`config.mk`:
```
export PLATFORM = ihp-sg13g2
export DESIGN_NAME = tdm_demux_1x8
export DESIGN_NICKNAME = d
export VERILOG_FILES = /design/src/rtl/tdm_demux_1x8_pkg.sv /design/src/rtl/tdm_demux_1x8_demux_1x2.sv /design/src/rtl/tdm_demux_1x8.sv
export SDC_FILE = /design/constraint.sdc
export NUM_CORES = 1
export LEC_CHECK = 0
export ABC_CLOCK_PERIOD_IN_PS = 1150
export BUFFER_PORTS_ARGS = -buffer_cell sg13g2_buf_4
export CAP_MARGIN = 40
export CORE_AREA = 18 18 81 84
export DETAILED_ROUTE_END_ITERATION = 12
export DIE_AREA = 0 0 99 102
export PLACE_DENSITY = 0.81
export REMOVE_ABC_BUFFERS = 1
export SYNTH_ARGS = -nofsm -noshare
export SYNTH_HDL_FRONTEND = slang
export SYNTH_SLANG_ARGS = --single-unit
```
`constraint.sdc`:
```
create_clock -name clk -period 1.15 [get_ports clk]
set_input_delay 0.115 -clock clk [delete_from_list [all_inputs] [get_ports clk]]
set_output_delay 0.115 -clock clk [all_outputs]
set_load 0.05 [all_outputs]
```
`src/rtl/tdm_demux_1x8_pkg.sv`:
```
// Shared constants and state encoding for the 1:8 TDM receive demultiplexer.
package tdm_demux_1x8_pkg;

    localparam int unsigned LANES = 8;
    localparam int unsigned SEL_W = 3;

    typedef enum logic {
        HUNT = 1'b0,
        FILL = 1'b1
    } state_e;

endpackage

```
`src/rtl/tdm_demux_1x8_demux_1x2.sv`:
```
// 1:2 steering cell: routes an enable to one of two outputs by select.
module tdm_demux_1x8_demux_1x2 (
    input  logic i_in,
    input  logic i_sel,
    output logic o_y0,
    output logic o_y1
);

    assign o_y0 = i_in & ~i_sel;
    assign o_y1 = i_in &  i_sel;

endmodule

```
`src/rtl/tdm_demux_1x8.sv`:
```
// 1:8 TDM demultiplexer: aligns on sync, fills per-lane registers and
// presents each completed 8-lane frame on a valid/ready output register.
module tdm_demux_1x8
    import tdm_demux_1x8_pkg::*;
#(
    parameter int unsigned LANE_W = 1,
    parameter int unsigned LANES  = 8
) (
    input  logic                      clk,
    input  logic                      rst_n,
    input  logic [LANE_W-1:0]         din,
    input  logic                      din_valid,
    input  logic                      din_sync,
    output logic [LANES*LANE_W-1:0]   lane_out,
    output logic [SEL_W-1:0]          slot,
    output logic [LANES*LANE_W-1:0]   frame_data,
    output logic                      frame_valid,
    input  logic                      frame_ready,
    output logic                      sync_err,
    output logic                      overrun,
    input  logic                      clr_overrun
);

    state_e                     r_state;
    state_e                     w_state_d;
    logic [SEL_W-1:0]           r_slot;
    logic [SEL_W-1:0]           w_slot_d;
    logic [LANES*LANE_W-1:0]    r_lane;
    logic [LANES*LANE_W-1:0]    w_lane_d;
    logic [LANES*LANE_W-1:0]    r_frame;
    logic [LANES*LANE_W-1:0]    w_frame_d;
    logic                       r_frame_valid;
    logic                       w_frame_valid_d;
    logic                       r_sync_err;
    logic                       w_sync_err_d;
    logic                       r_overrun;
    logic                       w_overrun_d;

    logic                       w_accept;
    logic [SEL_W-1:0]           w_wr_slot;
    logic                       w_complete;
    logic                       w_load;
    logic                       w_drop;
    logic [1:0]                 w_en_l1;
    logic [3:0]                 w_en_l2;
    logic [7:0]                 w_we;

    // A sync beat always lands in slot 0, whatever slot was expected.
    assign w_accept  = din_valid & ((r_state == FILL) | din_sync);
    assign w_wr_slot = din_sync ? '0 : r_slot;

    tdm_demux_1x8_demux_1x2 u_dmx_l0 (
        .i_in  (w_accept),
        .i_sel (w_wr_slot[2]),
        .o_y0  (w_en_l1[0]),
        .o_y1  (w_en_l1[1])
    );

    for (genvar j = 0; j < 2; j++) begin : g_l1
        tdm_demux_1x8_demux_1x2 u_dmx (
            .i_in  (w_en_l1[j]),
            .i_sel (w_wr_slot[1]),
            .o_y0  (w_en_l2[2*j]),
            .o_y1  (w_en_l2[2*j+1])
        );
    end

    for (genvar k = 0; k < 4; k++) begin : g_l2
        tdm_demux_1x8_demux_1x2 u_dmx (
            .i_in  (w_en_l2[k]),
            .i_sel (w_wr_slot[0]),
            .o_y0  (w_we[2*k]),
            .o_y1  (w_we[2*k+1])
        );
    end

    assign w_complete = w_accept & (w_wr_slot == SEL_W'(LANES - 1));
    assign w_load     = w_complete & (~r_frame_valid | frame_ready);
    assign w_drop     = w_complete & r_frame_valid & ~frame_ready;

    always_comb begin
        w_lane_d = r_lane;
        for (int i = 0; i < LANES; i++) begin
            if (w_we[i]) begin
                w_lane_d[i*LANE_W +: LANE_W] = din;
            end
        end
    end

    always_comb begin
        w_state_d       = r_state;
        w_slot_d        = r_slot;
        w_frame_d       = r_frame;
        w_frame_valid_d = r_frame_valid;
        w_sync_err_d    = 1'b0;
        w_overrun_d     = r_overrun;

        unique case (r_state)
            HUNT: begin
                if (w_accept) begin
                    w_state_d = FILL;
                end
            end
            FILL: begin
                if (din_valid & din_sync & (r_slot != '0)) begin
                    w_sync_err_d = 1'b1;
                end
            end
            default: w_state_d = HUNT;
        endcase

        if (w_accept) begin
            w_slot_d = w_wr_slot + SEL_W'(1);
        end

        // Frame includes the slot-7 beat accepted on this same edge.
        if (w_load) begin
            w_frame_d       = w_lane_d;
            w_frame_valid_d = 1'b1;
        end else if (r_frame_valid & frame_ready) begin
            w_frame_valid_d = 1'b0;
        end

        if (w_drop) begin
            w_overrun_d = 1'b1;
        end else if (clr_overrun) begin
            w_overrun_d = 1'b0;
        end
    end

    always_ff @(posedge clk or negedge rst_n) begin
        if (!rst_n) begin
            r_state       <= HUNT;
            r_slot        <= '0;
            r_lane        <= '0;
            r_frame       <= '0;
            r_frame_valid <= 1'b0;
            r_sync_err    <= 1'b0;
            r_overrun     <= 1'b0;
        end else begin
            r_state       <= w_state_d;
            r_slot        <= w_slot_d;
            r_lane        <= w_lane_d;
            r_frame       <= w_frame_d;
            r_frame_valid <= w_frame_valid_d;
            r_sync_err    <= w_sync_err_d;
            r_overrun     <= w_overrun_d;
        end
    end

    assign lane_out    = r_lane;
    assign slot        = r_slot;
    assign frame_data  = r_frame;
    assign frame_valid = r_frame_valid;
    assign sync_err    = r_sync_err;
    assign overrun     = r_overrun;

endmodule

```
==> flow_metrics.tcl, run 1 <==
set metrics [dict create \
    status "finished, final reports clean" \
    synthCells 91 \
    hp-class "input pin to flop" \
    io_pins 29 \
    rr_endpoint "frame_data[6]$_DFFE_PN0P_" \
    cts.sinks 23 \
    critPathRequiredTime_ns 1.24 \
    cts.htree.levels 2 \
    post_cts_resized 0 \
    drv_fanout 0 \
    end_kind "flop" \
    root_buffer "buf_2" \
    reg2reg_from "slot[0]$_DFFE_PN0P_" \
    period_share 0.907 \
    power_leakage_nw 124 \
    startpoint_type "flop" \
    worstHoldStart "din_sync" \
    insertion_delay_ns 0.20 \
    routabilityCongestion 0.470 \
    setup_viol 0 \
    die_w_um 99 \
    synth_seq_cells 23 \
    power.density_nw_per_um2 1010 \
    slew_headroom 0.907 \
    grt_pass1_wl_um 5270 \
    fin_area_sq_um 2300 \
    crit_type "flop to flop" \
    power.total_w 0.00232 \
    start_util 0.458 \
    wl_metal2_um 1760 \
    grtUsageTotal 0.0492 \
    drt_iter0_drc 47 \
    tightestPinTransition_ns 0.232 \
    cp_max_fo 8 \
    timing.fmax_ghz 0.958 \
    antenna_found_initial 0 \
    overflow 0 \
    dieArea_sq_um 10100 \
    rsz0062_at_grt "false" \
    whs_path_depth 3 \
    wl_per_cell_um 25.2 \
    finalHoldViolations 0 \
    ys_seq_area_frac 0.613 \
    numPortBuffers 28 \
    wl_metal4_um 68 \
    switchingPower_w 0.000666 \
    whs_endpoint "sync_err$_DFF_PN0_" \
    post-place-ws_ns 0.130 \
    core-area_sq_um 4010 \
    post-cts-setup-buffers 0 \
    die_h_um 102 \
    netlist_area_sq_um 1840 \
    area_delta_synth_final_pct 25.0 \
    dp_hpwl_um 2650 \
    vias_per_cell 6.15 \
    p_seq_frac 0.600 \
    layout_setup_ws_ns 0.106 \
    cts_hold_buf 0 \
    yosysUniqueCellTypes 20 \
    nNetsFinal 138 \
    drv_cap 0 \
    antenna_left 0 \
    drt-total-wl_um 3280 \
    antenna_cells 0 \
    fin_skew_ns 0.00508 \
    synth-simple-area-share 0.158 \
    reg2reg_slack_ns 0.11 \
    slew_viol_final 0 \
    path_clk_slew_ns 0.07 \
    drive_above_1_share 0.285 \
    power_frac_clock 0.108 \
    ir_worst_vdd_mv 9.58 \
    synthMuxAreaShare 0.0790 \
    grt_max_degree 9 \
    synth_comb_area_leader "simple AND/OR/NAND/NOR gates" \
    syn_avg_cell_area_sq_um 20.2 \
    worstPathArrival_ns 1.13 \
    combPwrFrac 0.291 \
    rr_worst_depth 3 \
    place_area_sq_um 2250 \
    tap-cell-count 0 \
    period_needed_ns 1.04 \
    crit_start "slot[0]$_DFFE_PN0P_" \
    p_int_w 0.00165 \
    cts-buffers-inserted 5 \
    rows 17 \
    tns_ns 0 \
    wl_metal3_um 1450 \
    drt_pass1_iterations 4 \
    cts_tree "built" \
    yosys_warnings 1 \
    holdWs_ns 0.0856 \
    cts_buffer_depth 2 \
    drc 0 \
    synth_xor_area_frac 0 \
    synth-compound-area-share 0.102 \
    num_vias 799 \
    swShare 0.288 \
    grt_pass1_vias 823 \
]
-- flip-flops by register name, indices dropped and copies added, names as in the netlist --
name and cells:
frame_data 8, frame_valid 1, lane_out 8, overrun 1, r_state 1, slot 3, sync_err 1
-- cells in the final DEF (no fill, tap or decap), drive strengths merged, types with 3 or more instances in the layout --
| master | count |
|---|---|
| mux2 | 8 |
| inv | 7 |
| nand4 | 3 |
| o21ai | 14 |
| nor2 | 3 |
| buf | 41 |
| nor3 | 3 |
| dfrbpq | 23 |
| nand2 | 8 |
| nand2b | 6 |
| nand3 | 4 |
| a21oi | 4 |
-- layout make-up --
cell class | count | area, sq um
Clock buffer | 5 | 45.4
Fill cell | 209 | 1710
Sequential cell | 23 | 1130
Multi-Input combinational cell | 59 | 622
Clock inverter | 1 | 5.44
Inverter | 6 | 32.7
Timing Repair Buffer | 36 | 464
-- cell usage after synthesis --
cell type / instances / area [sq um]
nand2_1: 8 / 58.1
nor3_1: 3 / 27.2
nor2_1: 3 / 21.8
a22oi_1: 1 / 10.8
nand2b_2: 2 / 29.0
and3_2: 1 / 12.7
inv_1: 6 / 32.7
and4_1: 1 / 14.5
a21oi_1: 4 / 36.3
a21o_1: 1 / 12.7
nand4_1: 3 / 32.7
mux2_1: 8 / 145
buf_2: 1 / 9.07
buf_8: 2 / 47.2
dfrbpq_1: 23 / 1130
o21ai_1: 14 / 127
nand3_1: 4 / 36.3
nor2b_2: 1 / 12.7
nand2b_1: 4 / 36.3
or2_1: 1 / 9.07
-- critical path: stages (launching register included) --
cell and delay (ns):
dfrbpq_1 0.25, and3_2 0.19, and4_1 0.29, mux2_1 0.21
-- logic make-up after synthesis --
| logic type | Yosys count |
|---|---|
| flops | 23 |
| simple gates | 31 |
| buf+inv | 9 |
| mux | 8 |
| compound gates | 20 |
-- metal layers --
| metal | vias up | GRT usage | part of all wire |
|---|---|---|---|
| Metal5 | - | 0 | 0 |
| Metal4 | 0 | 0 | 0.021 |
| Metal3 | 17 | 0.0747 | 0.44 |
| Metal2 | 366 | 0.127 | 0.54 |
| Metal1 | 416 | - | - |
-- worst max path at each step --
stage	endpoint	cells after the start
after floorplan	frame_data[3]$_DFFE_PN0P_	3
after global placement	frame_data[5]$_DFFE_PN0P_	3
after detailed placement	frame_data[6]$_DFFE_PN0P_	3
after CTS	frame_data[6]$_DFFE_PN0P_	3
after global routing	frame_data[3]$_DFFE_PN0P_	3
final	frame_data[6]$_DFFE_PN0P_	3
-- power groups by stage --
stage	combinational, W	sequential [W]	clock, W
6_report	0.000675	0.00139	0.000251
3_3_place_gp	0.000677	0.00141	0
5_1_grt	0.000719	0.00140	0.000286
3_5_place_dp	0.000682	0.00141	0
2_1_floorplan	0.000122	0.00167	0
4_1_cts	0.000685	0.00139	0.000257
-- per-stage QoR --
stage / util / std cells
after floorplan: - / 88
final: 0.573 / 130
after global placement: 0.560 / 124
after detailed placement: 0.560 / 124
after CTS: 0.573 / 130
after global routing: 0.573 / 130
(Power assumes the default switching activity.)
==> run 2, diff against run 1 <==
--- a/config.mk
+++ b/config.mk
@@ -5,13 +5,12 @@
 export SDC_FILE = /design/constraint.sdc
 export NUM_CORES = 1
 export LEC_CHECK = 0
-export ABC_CLOCK_PERIOD_IN_PS = 1150
+export ABC_CLOCK_PERIOD_IN_PS = 900
 export BUFFER_PORTS_ARGS = -buffer_cell sg13g2_buf_4
 export CAP_MARGIN = 40
-export CORE_AREA = 18 18 81 84
+export CORE_UTILIZATION = 46
 export DETAILED_ROUTE_END_ITERATION = 12
-export DIE_AREA = 0 0 99 102
-export PLACE_DENSITY = 0.81
+export PLACE_DENSITY = 0.75
 export REMOVE_ABC_BUFFERS = 1
 export SYNTH_ARGS = -nofsm -noshare
 export SYNTH_HDL_FRONTEND = slang
==> constraint.sdc (replaced) <==
create_clock -name clk -period 0.9 [get_ports clk]
set_input_delay 0.09 -clock clk [delete_from_list [all_inputs] [get_ports clk]]
set_output_delay 0.09 -clock clk [all_outputs]
set_load 0.05 [all_outputs]
==> run 2 against run 1 <==
The run now ends with setup timing unresolved. Cell area increased by 12%. Combinational power increased by 42%. Via count increased by 11%. Largest cell class unchanged. Largest power group unchanged. Highest routed layer unchanged.
==> flow_metrics.tcl, run 2 (same netlist as run 1, synthesis figures left out) <==
set metrics [dict create \
    multiInputGateArea_sq_um 653 \
    wl_metal2_um 2090 \
    io_pins 29 \
    num_vias 888 \
    drt_pass1_iterations 4 \
    slew_headroom 0.915 \
    final_common_cell "buf_4" \
    grtUsageTotal 0.0573 \
    rows 16 \
    critPathRequiredTime_ns 0.98 \
    vias_per_cell 5.92 \
    numPortBuffers 28 \
    tap-cell-count 0 \
    overflow 0 \
    p_int_w 0.00217 \
    core-area_sq_um 3800 \
    hp-class "input pin to flop" \
    cts_buffer_depth 2 \
    crit_type "flop to flop" \
    end_kind "flop" \
    whs_path_depth 3 \
    routabilityCongestion 0.473 \
    final_cells 150 \
    cp_max_fo 8 \
    drt_iter0_drc 139 \
    antenna_cells 0 \
    dieArea_sq_um 9650 \
    startpoint_type "flop" \
    worstHoldStart "din_sync" \
    drive_above_1_share 0.360 \
    wl_metal3_um 1530 \
    power_leakage_nw 96.0 \
    timing.fmax_ghz 1.10 \
    power.total_w 0.00306 \
    setup_viol 4 \
    drt-total-wl_um 3800 \
    wl_metal4_um 185 \
    cts-buffers-inserted 5 \
    drv_fanout 0 \
    cts.htree.levels 2 \
    drv_cap 0 \
    slew_viol_final 0 \
    rr_worst_depth 4 \
    violations "setup timing" \
    cts_hold_buf 0 \
    period_share 1.01 \
    grt_max_degree 9 \
    start_util 0.483 \
    drc 0 \
    holdWs_ns 0.0638 \
    ir_worst_vdd_mv 5.84 \
    critPathSlowestCell "dfrbpq_2" \
    fin_skew_ns 0.0155 \
    tns_ns -0.0120 \
    antenna_found_initial 0 \
    reg2reg_from "r_state$_DFF_PN0_" \
    cp_cell_sequence "and3_2 -> and4_1 -> buf_8 -> mux2_1" \
    switchingPower_w 0.000892 \
    insertion_delay_ns 0.20 \
    cts.sinks 23 \
    grt_pass1_vias 866 \
    fill_cells 184 \
    power_frac_clock 0.107 \
    wl_per_cell_um 25.4 \
    die_w_um 98.2 \
    rsz0062_at_grt "true" \
    swShare 0.292 \
    path_clk_slew_ns 0.07 \
    area_delta_synth_final_pct 39.6 \
    worstPathArrival_ns 0.99 \
    grt_pass1_wl_um 5770 \
    finish.utilization 0.675 \
    seq_area_sq_um 1130 \
    period_needed_ns 0.907 \
    finalHoldViolations 0 \
    reg2reg_slack_ns -0.007 \
    whs_endpoint "sync_err$_DFF_PN0_" \
    layout_common_cells "buf_4 (27), buf_1 (21), dfrbpq_1 (19), o21ai_1 (14)" \
    dp_hpwl_um 2740 \
    power.density_nw_per_um2 1190 \
    layout_setup_ws_ns -0.00676 \
    topRoutingLayerUsed "Metal4" \
    nNetsFinal 158 \
    antenna_left 0 \
    status "finished, violations left" \
    tightestPinTransition_ns 0.213 \
    root_buffer "buf_2" \
    rr_endpoint "frame_data[6]$_DFFE_PN0P_" \
    dp.cells 131 \
    crit_path_max_incr_delay_ns 0.22 \
    p_seq_frac 0.579 \
    cts_tree "built" \
    die_h_um 98.2 \
    combPwrFrac 0.314 \
]
run 2: changes by cell type in the layout (fill, tap and decap cells not counted), moves of 3 or more:
| cell | change |
|---|---|
| buf_2 | +3 |
| buf_8 | +5 |
| buf_1 | +13 |
| dfrbpq_1 | -4 |
| dfrbpq_2 | +4 |
| nor3_1 | -3 |
| nor3_2 | +3 |
run 2: timing repair:
item	4_1_cts	5_1_grt
pin swaps	5	12
setup buffers	3	10
endpoints found under the setup margin	11	19
gates resized for setup	6	13
run 2: area by class of cell:
type | count | share of cell area
Clock inverter | 1 | 0.00212
Sequential cell | 23 | 0.442
Clock buffer | 5 | 0.0177
Timing Repair Buffer | 56 | 0.269
Inverter | 6 | 0.0149
Multi-Input combinational cell | 59 | 0.255
run 2: metal layers:
layer,vias to the layer above,global-route usage
Metal1,453,-
Metal2,400,0.152
Metal3,35,0.0812
Metal4,0,0.00571
Metal5,-,0
run 2: worst max path at each step:
stage,start,endpoint,slack (ns),cells past startpoint
after floorplan,slot[0]$_DFFE_PN0P_,frame_data[3]$_DFFE_PN0P_,-0.25,3
after global placement,slot[0]$_DFFE_PN0P_,lane_out[6]$_DFF_PN0_,0.03,5
after detailed placement,slot[0]$_DFFE_PN0P_,frame_data[0]$_DFFE_PN0P_,-0.02,5
after CTS,slot[0]$_DFFE_PN0P_,frame_data[6]$_DFFE_PN0P_,-0.01,4
after global routing,slot[0]$_DFFE_PN0P_,lane_out[6]$_DFF_PN0_,-0.06,5
final,r_state$_DFF_PN0_,frame_data[6]$_DFFE_PN0P_,-0.007,4
run 2: through the flow:
stage / setup WS, ns / area [sq um]
after floorplan: -0.248 / 1780
after global placement: 0.0259 / 2320
after detailed placement: -0.0195 / 2320
after CTS: -0.0115 / 2420
after global routing: -0.0563 / 2570
final: -0.00676 / 2570
run 2: worst max-delay path, delay by kind of cell, from the launching register on:
| kind | cells | cell delay, ns |
|---|---|---|
| and+or+nand+nor | 2 | 0.32 |
| DFF | 1 | 0.22 |
| buffers and inverters | 1 | 0.09 |
| muxes | 1 | 0.16 |
run 2: power by group through the flow:
stage               sequential (W)  clock, W  combinational, W
floorplan                  0.00214         0          0.000156
global placement           0.00179         0          0.000881
detailed placement         0.00180         0          0.000895
CTS                        0.00178  0.000339          0.000916
global route               0.00179  0.000382           0.00102
finish                     0.00177  0.000328          0.000959
==> run 3, diff against run 2 <==
--- a/config.mk
+++ b/config.mk
@@ -8,6 +8,7 @@
 export ABC_CLOCK_PERIOD_IN_PS = 900
 export BUFFER_PORTS_ARGS = -buffer_cell sg13g2_buf_4
 export CAP_MARGIN = 40
+export CORE_MARGIN = 25
 export CORE_UTILIZATION = 46
 export DETAILED_ROUTE_END_ITERATION = 12
 export PLACE_DENSITY = 0.75
==> run 3 against run 2 <==
The run still ends with setup timing unresolved. Sequential power about the same. Clock skew decreased by 0.0041 ns. Fmax decreased by 0.23%. Setup slack got worse by 0.0021 ns. Critical endpoint is now lane_out[6]$_DFF_PN0_. Worst hold slack improved by 0.0057 ns. Non-clock buffer count decreased by 3. Cell area decreased by 2.5%. Via count decreased by 2.1%.
==> flow_metrics.tcl, run 3 (same netlist as run 1, synthesis figures left out) <==
set metrics [dict create \
    die_h_um 113 \
    cts.htree.levels 2 \
    drive_above_1_share 0.347 \
    start_util 0.487 \
    cts_tree "built" \
    area_delta_synth_final_pct 36.0 \
    critPathSlowestCell "dfrbpq_2" \
    core-area_sq_um 3770 \
    routabilityCongestion 0.533 \
    rows 16 \
    layout_setup_ws_ns -0.00888 \
    hp-class "input pin to asynchronous set/reset pin" \
    status "finished, violations left" \
    use_metal3 0.0653 \
    place_area_sq_um 2330 \
    timing.fmax_ghz 1.10 \
    end_kind "flop" \
    ir_worst_vdd_mv 8.09 \
    drt-total-wl_um 3910 \
    cts_buffer_depth 2 \
    startpoint_type "flop" \
    period_needed_ns 0.909 \
    path_clk_slew_ns 0.07 \
    rr_endpoint "lane_out[6]$_DFF_PN0_" \
    setup_viol 7 \
    drv_cap 0 \
    post-place-ws_ns -0.0130 \
    drt_iter0_drc 72 \
    grtUsagemetal4 0 \
    fin_skew_ns 0.0114 \
    final_common_cell "buf_4" \
    power.density_nw_per_um2 1210 \
    cp_max_fo 4 \
    cts.sinks 23 \
    vias_per_cell 5.91 \
    critPathRequiredTime_ns 0.98 \
    io_pins 29 \
    dieArea_sq_um 12800 \
    violations "setup timing" \
    numPortBuffers 28 \
    grt_pass1_wl_um 5720 \
    fin_area_sq_um 2500 \
    tns_ns -0.0304 \
    cts-buffers-inserted 5 \
    layout_common_cells "buf_4 (28), buf_1 (21), dfrbpq_1 (19), o21ai_1 (14), mux2_1 (8)" \
    final_cells 147 \
    tap-cell-count 0 \
    overflow 0 \
    reg2reg_slack_ns -0.009 \
    slew_headroom 0.902 \
    crit_type "flop to flop" \
    cts_hold_buf 0 \
    tightestPinTransition_ns 0.247 \
    finish.utilization 0.663 \
    grt_max_degree 9 \
    top_usage_layer "Metal2" \
    cp_cell_sequence "buf_8 -> inv_4 -> nand4_1 -> nor2_1 -> mux2_1" \
    dp_hpwl_um 3030 \
    grtUsageTotal 0.0421 \
    antenna_found_initial 0 \
    rsz0062_at_grt "true" \
    worstPathArrival_ns 0.99 \
    num_vias 869 \
    fill_cells 181 \
    period_share 1.01 \
    grt_util_metal2 0.108 \
    root_buffer "buf_2" \
    finalHoldViolations 0 \
    antenna_left 0 \
    drv_fanout 0 \
    crit_path_max_incr_delay_ns 0.22 \
    power_leakage_nw 98.6 \
    slew_viol_final 0 \
    wl_per_cell_um 26.6 \
    rr_worst_depth 5 \
    drc 0 \
    drt_pass1_iterations 4 \
    die_w_um 113 \
    dp.cells 133 \
    nNetsFinal 155 \
    insertion_delay_ns 0.20 \
    grt_pass1_vias 862 \
    antenna_cells 0 \
    reg2reg_from "slot[0]$_DFFE_PN0P_" \
]
-- run 3: changes by cell type in the layout (fill, tap and decap cells not counted), sizes merged --
cell and change:
buf -3
-- run 3: worst max-delay path by stage --
stage                                end           startpoint  slack, ns
2_1_floorplan  frame_data[3]$_DFFE_PN0P_  slot[0]$_DFFE_PN0P_      -0.25
3_3_place_gp       lane_out[6]$_DFF_PN0_  slot[0]$_DFFE_PN0P_       0.02
3_5_place_dp       lane_out[6]$_DFF_PN0_  slot[0]$_DFFE_PN0P_      -0.01
4_1_cts        frame_data[0]$_DFFE_PN0P_  slot[0]$_DFFE_PN0P_      -0.02
5_1_grt            lane_out[6]$_DFF_PN0_  slot[0]$_DFFE_PN0P_      -0.06
6_report           lane_out[6]$_DFF_PN0_  slot[0]$_DFFE_PN0P_     -0.009
-- run 3: through the flow --
stage,hold slack [ns],total power [W]
after floorplan,0.171,0.00230
after detailed placement,0.270,0.00271
after CTS,0.0589,0.00301
after global placement,0.270,0.00268
after global routing,0.0473,0.00316
final,0.0695,0.00303
-- run 3: final cells by class --
cell class,instances,area [sq um],area share
multi-input cells,59,653,0.261
flip-flops and latches,23,1130,0.454
clock buffers,5,45.4,0.0181
inverters,6,38.1,0.0152
repair buffers,53,624,0.250
clock inverters,1,5.44,0.00218
-- run 3: power by group --
part	switching, W	internal, W
sequential	0.000104	0.00167
combinational	0.000578	0.000362
clock	0.000201	0.000114
-- run 3: repair_timing --
| item | CTS | global route |
|---|---|---|
| setup endpoints to repair | 11 | 15 |
| hold endpoints to repair | 0 | 0 |
| pin swaps | 2 | 10 |
| setup buffers | 3 | 5 |
| resized for setup | 2 | 13 |
-- run 3: per-layer routing --
| layer | wire length [um] | vias up |
|---|---|---|
| Metal5 | 0 | - |
| Metal4 | 120 | 0 |
| Metal3 | 1640 | 31 |
| Metal2 | 2150 | 393 |
| Metal1 | - | 445 |
-- run 3: critical path, delay by kind of cell (launching register included) --
family | cells | cell delay (ns)
buffers and inverters | 2 | 0.11
AND/OR/NAND/NOR | 2 | 0.29
multiplexers | 1 | 0.18
flip-flops | 1 | 0.22
